**src/rtl/seq_match_monitor.sv**
```systemverilog
// seq_match_monitor: counts sequence-detector matches and raises
// a sticky alarm when enough matches land inside a timed window.
module seq_match_monitor #(
  parameter int CNT_W = 8,
  parameter int WIN_W = 8
) (
  input  logic             clk,
  input  logic             rst,
  input  logic             en,
  input  logic             det,
  input  logic [CNT_W-1:0] thresh,
  input  logic [WIN_W-1:0] win_len,
  input  logic             irq_clr,
  output logic [CNT_W-1:0] hit_cnt,
  output logic [CNT_W-1:0] total_cnt,
  output logic             win_active,
  output logic             alarm
);

  typedef enum logic [1:0] {
    IDLE   = 2'd0,
    WINDOW = 2'd1,
    ALARM  = 2'd2,
    RSVD   = 2'd3
  } state_t;

  localparam logic [CNT_W-1:0] CNT_MAX = '1;
  localparam logic [CNT_W-1:0] CNT_ONE = CNT_W'(1);
  localparam logic [WIN_W-1:0] WIN_ONE = WIN_W'(1);

  state_t           state;
  state_t           state_nxt;
  logic             det_q;
  logic             pulse;
  logic [WIN_W-1:0] timer;
  logic [WIN_W-1:0] timer_nxt;
  logic [CNT_W-1:0] hit_nxt;
  logic [CNT_W-1:0] hit_inc;
  logic [CNT_W-1:0] eff_thr;
  logic [WIN_W-1:0] eff_win;

  // Rising-edge pulse, effective limits and saturating hit increment.
  always_comb begin
    pulse   = en & det & ~det_q;
    eff_thr = (thresh == '0) ? CNT_ONE : thresh;
    eff_win = (win_len == '0) ? WIN_ONE : win_len;
    hit_inc = hit_cnt;
    if (pulse && hit_cnt != CNT_MAX)
      hit_inc = hit_cnt + CNT_ONE;
  end

  // Timer holds the edges left in the window after the opening one;
  // it reads 1 on the closing edge and 0 only for a one-edge window.
  always_comb begin
    state_nxt = state;
    hit_nxt   = hit_cnt;
    timer_nxt = timer;
    case (state)
      IDLE: begin
        hit_nxt   = '0;
        timer_nxt = '0;
        if (pulse && !irq_clr) begin
          hit_nxt = CNT_ONE;
          if (eff_thr == CNT_ONE) begin
            state_nxt = ALARM;
          end else begin
            state_nxt = WINDOW;
            timer_nxt = eff_win - WIN_ONE;
          end
        end
      end
      WINDOW: begin
        if (irq_clr || !en || timer == '0) begin
          state_nxt = IDLE;
          hit_nxt   = '0;
          timer_nxt = '0;
        end else if (hit_inc >= eff_thr) begin
          state_nxt = ALARM;
          hit_nxt   = hit_inc;
          timer_nxt = '0;
        end else if (timer == WIN_ONE) begin
          state_nxt = IDLE;
          hit_nxt   = '0;
          timer_nxt = '0;
        end else begin
          hit_nxt   = hit_inc;
          timer_nxt = timer - WIN_ONE;
        end
      end
      ALARM: begin
        timer_nxt = '0;
        if (irq_clr) begin
          state_nxt = IDLE;
          hit_nxt   = '0;
        end
      end
      default: begin
        state_nxt = IDLE;
        hit_nxt   = '0;
        timer_nxt = '0;
      end
    endcase
  end

  // State, window and counter registers.
  always_ff @(posedge clk or negedge rst) begin
    if (!rst) begin
      state     <= IDLE;
      det_q     <= 1'b0;
      timer     <= '0;
      hit_cnt   <= '0;
      total_cnt <= '0;
    end else begin
      state   <= state_nxt;
      det_q   <= det;
      timer   <= timer_nxt;
      hit_cnt <= hit_nxt;
      if (pulse && total_cnt != CNT_MAX)
        total_cnt <= total_cnt + CNT_ONE;
    end
  end

  assign win_active = (state == WINDOW);
  assign alarm      = (state == ALARM);

endmodule
```
**config.mk**
```make
export PLATFORM = ihp-sg13g2
export DESIGN_NAME = seq_match_monitor
export DESIGN_NICKNAME = d
export VERILOG_FILES = /design/src/rtl/seq_match_monitor.sv
export SDC_FILE = /design/constraint.sdc
export NUM_CORES = 1
export LEC_CHECK = 0
export BUFFER_PORTS_ARGS = -buffer_cell sg13g2_buf_2
export CAP_MARGIN = 20
export CORE_ASPECT_RATIO = 1.5
export CORE_MARGIN = 18
export CORE_UTILIZATION = 45
export CTS_BUF_LIST = sg13g2_buf_8
export DETAILED_ROUTE_END_ITERATION = 12
export PLACE_DENSITY = 0.75
export SYNTH_ARGS = -nofsm -noshare
export SYNTH_HDL_FRONTEND = slang
export SYNTH_SLANG_ARGS = --single-unit
```
**constraint.sdc**
```tcl
create_clock -name clk -period 6 [get_ports clk]
set_clock_uncertainty 0.2 [all_clocks]
set_input_delay 1.8 -clock clk [delete_from_list [all_inputs] [get_ports clk]]
set_output_delay 1.8 -clock clk [all_outputs]
set_load 0.01 [all_outputs]
```
==> flow_summary.json, run 1 <==
{
  "fmax_mhz": 263,
  "yosys.area.top_type_share_pct": 42.3,
  "syn_avg_cell_area_um2": 14.4,
  "wire_per_inst_um": 23.2,
  "syn_area_um2": 3130,
  "core_um2": 6650,
  "io_buffers": 38,
  "tns_ns": 0,
  "dr_total_vias": 1610,
  "maxSlewHeadroom_pct": 83.8,
  "drv_fanout": 0,
  "die_h_um": 138,
  "drt_wl_total_mm": 6.07,
  "start_util_pct": 47.1,
  "diodes": 0,
  "outcome": "complete, no violations",
  "fin_crit_sh_pct": 63.5,
  "clkTransAtPathRegs_ns": 0.03,
  "worstSkewPairLatency_ns": 0.14,
  "max-vdd-ir-drop_v": 0.00170,
  "cts.repair.resized": 0,
  "cap_violations": 0,
  "numClockSinks": 27,
  "postRouteAntennaNets": 0,
  "instances_no_fill": 261,
  "cp_data_required_time_ns": 5.82,
  "grt_pass1_wl_mm": 9.87,
  "rrSetupSlack_ns": 3.72,
  "route.metal4.wl_um": 220,
  "synth_seq_cells": 27,
  "yosysUniqueCellTypes": 27,
  "metal2_length_mm": 3.47,
  "drive_gt1_share_pct": 16.9,
  "endpoint_kind": "flop",
  "taps": 0,
  "layout_common_cells": "buf_2, o21ai_1, dfrbpq_1, nor2_1, nand2_1",
  "grt.overflow.total": 0,
  "grt_pass1_vias": 1619,
  "synth_nets": 238,
  "synth_cells": 217,
  "clockBufferDepth": 2,
  "die-area_um2": 14400,
  "hold_class": "reg -> reg",
  "worstPathArrival_ns": 3.63,
  "leakage_uw": 0.205,
  "dp_hpwl_mm": 4.89,
  "synthTopCellsByArea": "dfrbpq_1, o21ai_1, nor2_1",
  "cts-root-buf": "buf_8",
  "grt_setup_unrepaired": "no",
  "route.metal3.wl_mm": 2.37,
  "synth.yosys.seq_area_share_pct": 42.3,
  "dr.pass1.iters": 4,
  "cp-startpoint": "en",
  "grt_max_degree": 9,
  "htreeDepth": 2,
  "min_period_ns": 3.81,
  "place_inst": 255,
  "criticalPathCategory": "in -> reg",
  "cp_max_fo": 8,
  "place_congestion": 0.504,
  "drc_errors": 0,
  "track_usage_pct": 6.06,
  "drv_slew": 0,
  "core.rowCount": 26,
  "startpoint_type": "input pin",
  "synth_area_leader_cell": "dfrbpq_1",
  "layout_commonest_cell": "buf_2",
  "ctsHoldBuffers": 0,
  "syn_to_final_growth_pct": 14.4,
  "grt_antenna_before_repair": 0,
  "cts_inserted_buffers": 5,
  "cts_tree": "done",
  "via_per_inst": 6.17,
  "postCtsSetupBuffers": 0,
  "num-fill-cells": 396,
  "worst_pin_slew_ns": 0.407,
  "first_iter_violations": 99,
  "die_x_um": 104,
  "min_from": "total_cnt[3]$_DFFE_PN0P_",
  "yosys_warnings": 1,
  "hold_viol_final": 0,
  "fin_nets": 283,
  "p_per_area_nw_per_um2": 119,
  "r2r_start": "det_q$_DFF_PN0_",
  "io_pins": 39,
  "setup_viol": 0
}
==> stage by stage <==
step	hold WS (ns)	setup slack [ns]	cell area, um2	utilization, %	total power, uW
4_1_cts	0.0965	2.23	3580	53.8	429
3_3_place_gp	0.0848	2.11	3460	52.0	325
3_5_place_dp	0.0866	2.08	3460	52.0	326
5_1_grt	0.122	2.00	3580	53.8	441
6_report	0.0991	2.19	3580	53.8	426
2_1_floorplan	0.0943	2.61	3130	-	300
==> power breakdown <==
group	switching, uW	internal (uW)
clock	40.5	62.0
sequential	12.8	266
combinational	21.5	22.8
total	74.8	351
==> path summary, 6_finish.rpt <==
check,to,depth (start not counted)
worst min register to register,total_cnt[3]$_DFFE_PN0P_,1
worst max-delay path,hit_cnt[2]$_DFFE_PN0P_,11
worst min-delay path,total_cnt[3]$_DFFE_PN0P_,1
worst max register to register,hit_cnt[2]$_DFFE_PN0P_,10
min in group asynchronous,total_cnt[7]$_DFFE_PN0P_,1
max in group asynchronous,state[0]$_DFFE_PN0P_,2
==> state kept, by name, summed over array words and instances, names as in the netlist <==
register and count:
hit_cnt 8, timer 8, total_cnt 8, state 2
det_q 1
==> layer usage <==
metal / GRT usage, % / share of wire (%)
Metal4: 0.332 / 3.6
Metal5: 0 / 0
Metal2: 17.0 / 57
Metal3: 8.05 / 39
==> worst max-delay path, cell delays in order <==
cell and delay, ns:
buf_2 0.06, nand3b_1 0.21, buf_1 0.19, buf_1 0.16, nor3_1 0.20, o21ai_1 0.13
a22oi_1 0.11, a221oi_1 0.14, o21ai_1 0.38, nand2b_1 0.15, nor2b_1 0.10
==> cell families (layout without fill, tap and decap cells) <==
| logic type | count (synthesis) | count (layout) | share of synthesized area (%) |
|---|---|---|---|
| flip-flops | 27 | 27 | 42.3 |
| XOR/XNOR | 15 | 15 | 6.96 |
| AO/OA/AOI/OAI | 56 | 56 | 17.9 |
| multiplexers | 2 | 2 | 1.16 |
| buffers and inverters | 20 | 64 | 4.29 |
| AND/OR/NAND/NOR | 97 | 97 | 27.4 |
==> Yosys cell counts <==
cell and instances:
a21o_1 7, a21oi_1 11, a221oi_1 3, a22oi_1 6
and2_1 5, and4_1 1, buf_1 2, buf_2 1
buf_4 2, dfrbpq_1 27, inv_1 15, mux2_1 2
nand2_1 19, nand2b_1 8, nand3_1 8, nand3b_1 3
nand4_1 1, nor2_1 20, nor2b_1 7, nor3_1 12
nor3_2 1, nor4_1 7, o21ai_1 29, or2_1 3
or4_1 2, xnor2_1 10, xor2_1 5
==> layout make-up <==
type / count / area [um2] / area share, %
flip-flops and latches: 27 / 1320 / 36.9
repair buffers: 43 / 381 / 10.6
inverters: 15 / 81.6 / 2.28
multi-input cells: 170 / 1670 / 46.7
clock buffers: 5 / 118 / 3.29
clock inverters: 1 / 5.44 / 0.152
No activity file was read; power rests on OpenSTA's default activity.
==> run 2, diff against run 1 <==
--- a/config.mk
+++ b/config.mk
@@ -12,7 +12,7 @@
 export CORE_UTILIZATION = 45
 export CTS_BUF_LIST = sg13g2_buf_8
 export DETAILED_ROUTE_END_ITERATION = 12
-export PLACE_DENSITY = 0.75
+export PLACE_DENSITY = 0.77
 export SYNTH_ARGS = -nofsm -noshare
 export SYNTH_HDL_FRONTEND = slang
 export SYNTH_SLANG_ARGS = --single-unit
==> constraint.sdc (replaced) <==
create_clock -name clk -period 3.1 [get_ports clk]
set_clock_uncertainty 0.2 [all_clocks]
set_input_delay 0.93 -clock clk [delete_from_list [all_inputs] [get_ports clk]]
set_output_delay 0.93 -clock clk [all_outputs]
set_load 0.01 [all_outputs]
==> run 2 against run 1 <==
  * Core utilization grew 0.11 points
  * Via count up 3.1%
  * Final area increased by 0.20%
  * Cell count up 0.38%
  * Global-route usage is 0.19 points lower
  * Largest power group unchanged
  * Largest cell class unchanged
  * Non-clock buffer count is 1 higher
==> flow_summary.json, run 2 (synthesis gave the netlist of run 1 again) <==
{
  "top_regs": "hit_cnt (8), timer (8), total_cnt (8)",
  "fin_area_um2": 3590,
  "path_depth": 10,
  "drv_slew": 0,
  "cts-root-buf": "buf_8",
  "cpPeakStageDelay_ns": 0.31,
  "startpoint_type": "input pin",
  "via_per_inst": 6.34,
  "fmax_mhz": 350,
  "grt_pass1_vias": 1629,
  "num-fill-cells": 390,
  "cts_inserted_buffers": 5,
  "place_congestion": 0.493,
  "core_um2": 6650,
  "min_period_ns": 2.86,
  "outcome": "complete, no violations",
  "cts_tree": "done",
  "grt_max_degree": 9,
  "grt_setup_unrepaired": "no",
  "syn_to_final_growth_pct": 14.7,
  "start_util_pct": 47.1,
  "fin_crit_sh_pct": 92.2,
  "fin_nets": 284,
  "cp_data_required_time_ns": 2.90,
  "drt_wl_total_mm": 5.90,
  "wire_per_inst_um": 22.5,
  "cp_slowest_cell": "o21ai_1",
  "worstPathArrival_ns": 2.66,
  "grt_antenna_before_repair": 0,
  "cap_violations": 0,
  "first_iter_violations": 127,
  "regArea_um2": 1320,
  "taps": 0,
  "finalCoreUtilization_pct": 54.0,
  "postRouteAntennaNets": 0,
  "postCtsSetupBuffers": 0,
  "fin_hold_ws_ns": 0.0943,
  "route.metal3.wl_mm": 2.45,
  "htreeDepth": 2,
  "diodes": 0,
  "die-area_um2": 14400,
  "grt_pass1_wl_mm": 9.63,
  "layout_commonest_cell": "buf_2",
  "path_cells": "buf_2 -> nand3b_1 -> or2_1 -> nor3_2 -> a221oi_1 -> a21o_1 -> a221oi_1 -> o21ai_1 -> nor2_1 -> a221oi_1",
  "core.rowCount": 26,
  "multi_input_area_um2": 1670,
  "die_h_um": 138,
  "r2r_cells": 9,
  "dpl-instance-area_um2": 3470,
  "cp_num_buf_inv": 1,
  "die_x_um": 104,
  "clkTransAtPathRegs_ns": 0.03,
  "dr.pass1.iters": 4,
  "drv_fanout": 0,
  "hold_class": "reg -> reg",
  "tns_ns": 0,
  "cts.repair.resized": 0,
  "min_path_cells": 1,
  "hold_viol_final": 0,
  "setup_viol": 0,
  "criticalPathCategory": "in -> reg",
  "numClockSinks": 27,
  "max-vdd-ir-drop_v": 0.00316,
  "drc_errors": 0,
  "worstSkewPairLatency_ns": 0.14,
  "io_buffers": 38,
  "dr_total_vias": 1660,
  "cp_max_fo": 8,
  "layout_common_cells": "buf_2, o21ai_1, dfrbpq_1, nor2_1, nand2_1",
  "dp_hpwl_mm": 4.89,
  "route.metal4.wl_um": 178,
  "io_pins": 39,
  "critPathMostFrequentCell": "a221oi_1",
  "leakage_uw": 0.207,
  "metal2_length_mm": 3.28,
  "grt.overflow.total": 0,
  "worst_pin_slew_ns": 0.418,
  "maxSlewHeadroom_pct": 83.3,
  "endpoint_kind": "flop",
  "ctsHoldBuffers": 0,
  "path_delay_family": "compound AO/OA/AOI/OAI gates",
  "drive_gt1_share_pct": 16.8,
  "clockBufferDepth": 2,
  "p_per_area_nw_per_um2": 230,
  "track_usage_pct": 5.86
}
run 2: cell types whose count changed in the layout (fill, tap and decap cells not counted), sizes merged:
cell  change
buf       +1
run 2: path summary, 6_finish.rpt:
path	slack [ns]	from	endpoint
setup / recovery	0.24	en	hit_cnt[1]$_DFFE_PN0P_
hold / removal	0.09	total_cnt[5]$_DFFE_PN0P_	total_cnt[5]$_DFFE_PN0P_
setup reg to reg	0.81	hit_cnt[2]$_DFFE_PN0P_	hit_cnt[1]$_DFFE_PN0P_
hold reg to reg	0.09	total_cnt[5]$_DFFE_PN0P_	total_cnt[5]$_DFFE_PN0P_
max in group asynchronous	1.37	rst	hit_cnt[7]$_DFFE_PN0P_
min in group asynchronous	0.80	rst	total_cnt[6]$_DFFE_PN0P_
run 2: cell type report:
class                           instances  area share, %
Timing Repair Buffer                   44           10.8
Multi-Input combinational cell        170           46.6
Clock buffer                            5           3.29
Inverter                               15           2.28
Sequential cell                        27           36.9
Clock inverter                          1          0.152
run 2: per-stage QoR:
stage | std cells | worst slack [ns] | power, uW
finish | 262 | 0.243 | 824
detailed placement | 256 | 0.151 | 632
global route | 262 | 0.0758 | 852
global placement | 256 | 0.201 | 630
floorplan | 217 | 0.583 | 581
CTS | 262 | 0.299 | 830
run 2: layer usage:
metal   global-route usage, %  part of all wire (%)  vias up
Metal1                      -                     -      870
Metal2                   15.8                    56      753
Metal3                   8.53                    41       37
Metal4                      0                   3.0        0
Metal5                      0                     0        -
run 2: report_power, final:
part           internal, uW  switching [uW]  total, uW
Clock                   120            76.9        197
Combinational          44.3            41.3       85.7
Sequential              516            25.6        541
Total                   680             144        824
==> run 3, diff against run 2 <==
--- a/config.mk
+++ b/config.mk
@@ -5,6 +5,7 @@
 export SDC_FILE = /design/constraint.sdc
 export NUM_CORES = 1
 export LEC_CHECK = 0
+export ABC_AREA = 1
 export BUFFER_PORTS_ARGS = -buffer_cell sg13g2_buf_2
 export CAP_MARGIN = 20
 export CORE_ASPECT_RATIO = 1.5
@@ -12,7 +13,7 @@
 export CORE_UTILIZATION = 45
 export CTS_BUF_LIST = sg13g2_buf_8
 export DETAILED_ROUTE_END_ITERATION = 12
-export PLACE_DENSITY = 0.77
+export PLACE_DENSITY = 0.78
 export SYNTH_ARGS = -nofsm -noshare
 export SYNTH_HDL_FRONTEND = slang
 export SYNTH_SLANG_ARGS = --single-unit
==> run 3 against run 2 <==
  * Synthesized area is 3.2% lower
  * Register-to-register slack improved by 0.29 ns
  * Worst hold slack got worse by 0.00084 ns
  * Sequential power is 1% lower
  * First-iteration DRC count down 27%
  * Cell count increased by 6.1%
  * Core utilization about the same
  * Wire length is 6.8% lower
  * Synthesized cell count up 5.1%
  * Total power about the same
  * Critical path type unchanged
  * Largest cell class unchanged
  * Highest routed layer unchanged
==> flow_summary.json, run 3 <==
{
  "fin_area_um2": 3540,
  "worstSkewPairLatency_ns": 0.14,
  "synth_nets": 249,
  "rrSetupSlack_ns": 1.10,
  "postRouteAntennaNets": 0,
  "top_regs": "hit_cnt (8), timer (8), total_cnt (8)",
  "wire_per_inst_um": 19.8,
  "ctsHoldBuffers": 0,
  "cp_max_fo": 8,
  "numClockSinks": 27,
  "fmax_mhz": 376,
  "ys.flop_type": "dfrbpq_1",
  "endpoint_kind": "flop",
  "synth_seq_cells": 27,
  "metal2_length_mm": 3.36,
  "worst_pin_slew_ns": 0.329,
  "dr.pass1.iters": 4,
  "route.metal4.wl_um": 207,
  "cp_num_buf_inv": 3,
  "syn_avg_cell_area_um2": 13.3,
  "yosys_warnings": 1,
  "p_total_uw": 824,
  "fin_crit_sh_pct": 85.8,
  "synth_cells": 228,
  "path_delay_family": "simple AND/OR/NAND/NOR gates",
  "synth_comb_area_leader": "simple AND/OR/NAND/NOR gates",
  "yosysUniqueCellTypes": 23,
  "netlist_top_cells_count": "nand2_1, inv_1, dfrbpq_1",
  "cap_violations": 0,
  "clockBufferDepth": 2,
  "grt_antenna_before_repair": 0,
  "cts_tree": "done",
  "start_util_pct": 46.2,
  "synthTopCellsByArea": "dfrbpq_1, nand2_1, o21ai_1",
  "htreeDepth": 2,
  "route.metal3.wl_mm": 1.93,
  "cts_inserted_buffers": 5,
  "synth-simple-area-share_pct": 32.7,
  "max-vdd-ir-drop_v": 0.00147,
  "drive_gt1_share_pct": 20.9,
  "path_cells": "buf_2 -> inv_4 -> nor3_2 -> nand4_1 -> nor2_2 -> nand2_2 -> xor2_1 -> a22oi_1 -> nand2_1 -> nand2_2 -> nand2_2 -> buf_1 -> nand4_1 -> o21ai_1",
  "via_per_inst": 5.46,
  "place_congestion": 0.486,
  "cts.repair.resized": 0,
  "drt_wl_total_mm": 5.50,
  "synthXorXnorAreaFrac_pct": 5.75,
  "criticalPathCategory": "in -> reg",
  "clkTransAtPathRegs_ns": 0.03,
  "grt.overflow.total": 0,
  "p_per_area_nw_per_um2": 233,
  "drc_errors": 0,
  "synth_area_leader_cell": "dfrbpq_1",
  "yosys.area.top_type_share_pct": 43.7,
  "cts-root-buf": "buf_8",
  "core.rowCount": 26,
  "grt_pass1_wl_mm": 8.72,
  "cpPeakStageDelay_ns": 0.32,
  "min_period_ns": 2.66,
  "dr_total_vias": 1517,
  "first_iter_violations": 93,
  "die_h_um": 136,
  "synthMuxAreaShare_pct": 0,
  "core_um2": 6560,
  "grt_max_degree": 9,
  "drv_slew": 0,
  "hold_class": "reg -> reg",
  "io_pins": 39,
  "leakage_uw": 0.199,
  "track_usage_pct": 5.69,
  "taps": 0,
  "dpl-instance-area_um2": 3420,
  "dp_hpwl_mm": 4.55,
  "grt_setup_unrepaired": "no",
  "synthMostInstantiatedCell": "nand2_1",
  "critPathMostFrequentCell": "nand2_2",
  "setup_viol": 0,
  "cp_data_required_time_ns": 2.91,
  "layout_common_cells": "nand2_1, buf_2, inv_1, dfrbpq_1, nor2_1",
  "die_x_um": 103,
  "io_buffers": 38,
  "synth.yosys.seq_area_share_pct": 43.7,
  "maxSlewHeadroom_pct": 86.9,
  "outcome": "complete, no violations",
  "die-area_um2": 14100,
  "layout_commonest_cell": "nand2_1",
  "syn_to_final_growth_pct": 16.9,
  "postCtsSetupBuffers": 0,
  "cp_slowest_cell": "nand4_1",
  "drv_fanout": 0,
  "syn_area_um2": 3030,
  "worstPathArrival_ns": 2.47,
  "startpoint_type": "input pin",
  "grt_pass1_vias": 1458,
  "tns_ns": 0,
  "hold_viol_final": 0,
  "diodes": 0,
  "synth_compound_area_share_pct": 10.8,
  "fin_nets": 300
}
run 3: cell count changes in the layout (fill, tap and decap cells not counted), moves of 8 or more:
| cell | delta |
|---|---|
| nor3_1 | -8 |
| inv_1 | +18 |
| nand2_2 | +8 |
| nand2_1 | +22 |
| nand3_1 | +10 |
| o21ai_1 | -9 |
run 3: kinds of logic (layout without fill, tap and decap cells):
kind of cell,count (synthesis),after routing
AOI/OAI and AO/OA,35,35
and+or+nand+nor,117,117
buffers and inverters,37,87
DFF,27,27
xor gates and xnor gates,12,12
run 3: per-stage QoR:
| step | setup slack, ns | hold slack [ns] | std cells | util, % |
|---|---|---|---|---|
| final | 0.440 | 0.0935 | 278 | 54.0 |
| after global routing | 0.307 | 0.112 | 278 | 54.0 |
| after CTS | 0.461 | 0.0960 | 278 | 54.0 |
| after detailed placement | 0.324 | 0.0882 | 272 | 52.1 |
| after global placement | 0.369 | 0.0798 | 272 | 52.1 |
| after floorplan | 0.619 | 0.0692 | 228 | - |
run 3: worst min-delay path, stage by stage, from the launching register on:
cell and delay, ns:
dfrbpq_1 0.17, nand3b_1 0.05, nand2_1 0.04
run 3: final timing paths:
kind | start | to | cells after the start
max | en | timer[1]$_DFF_PN0_ | 14
max in group asynchronous | rst | timer[1]$_DFF_PN0_ | 3
min | timer[7]$_DFF_PN0_ | timer[7]$_DFF_PN0_ | 2
max reg2reg | hit_cnt[3]$_DFFE_PN0P_ | timer[1]$_DFF_PN0_ | 14
min in group asynchronous | rst | total_cnt[5]$_DFFE_PN0P_ | 1
min reg2reg | timer[7]$_DFF_PN0_ | timer[7]$_DFF_PN0_ | 2
run 3: layout make-up:
class	count	area, um2
clock buffer	5	118
clock inverter	1	5.44
fill	408	3020
inverter	37	216
multi-input combinational	164	1490
sequential	27	1320
timing repair buffer	44	388
run 3: power by group:
part / switching (uW) / total, uW / internal, uW
sequential: 19.2 / 533 / 513
clock: 79.5 / 200 / 120
combinational: 44.4 / 91.8 / 47.4
run 3: per-layer routing:
layer   part of all wire (%)  GRT usage [%]  up-vias
Metal2                    61           18.0      631
Metal4                   3.8              0        0
Metal1                     -              -      853
Metal5                     0              0        -
Metal3                    35           6.62       33
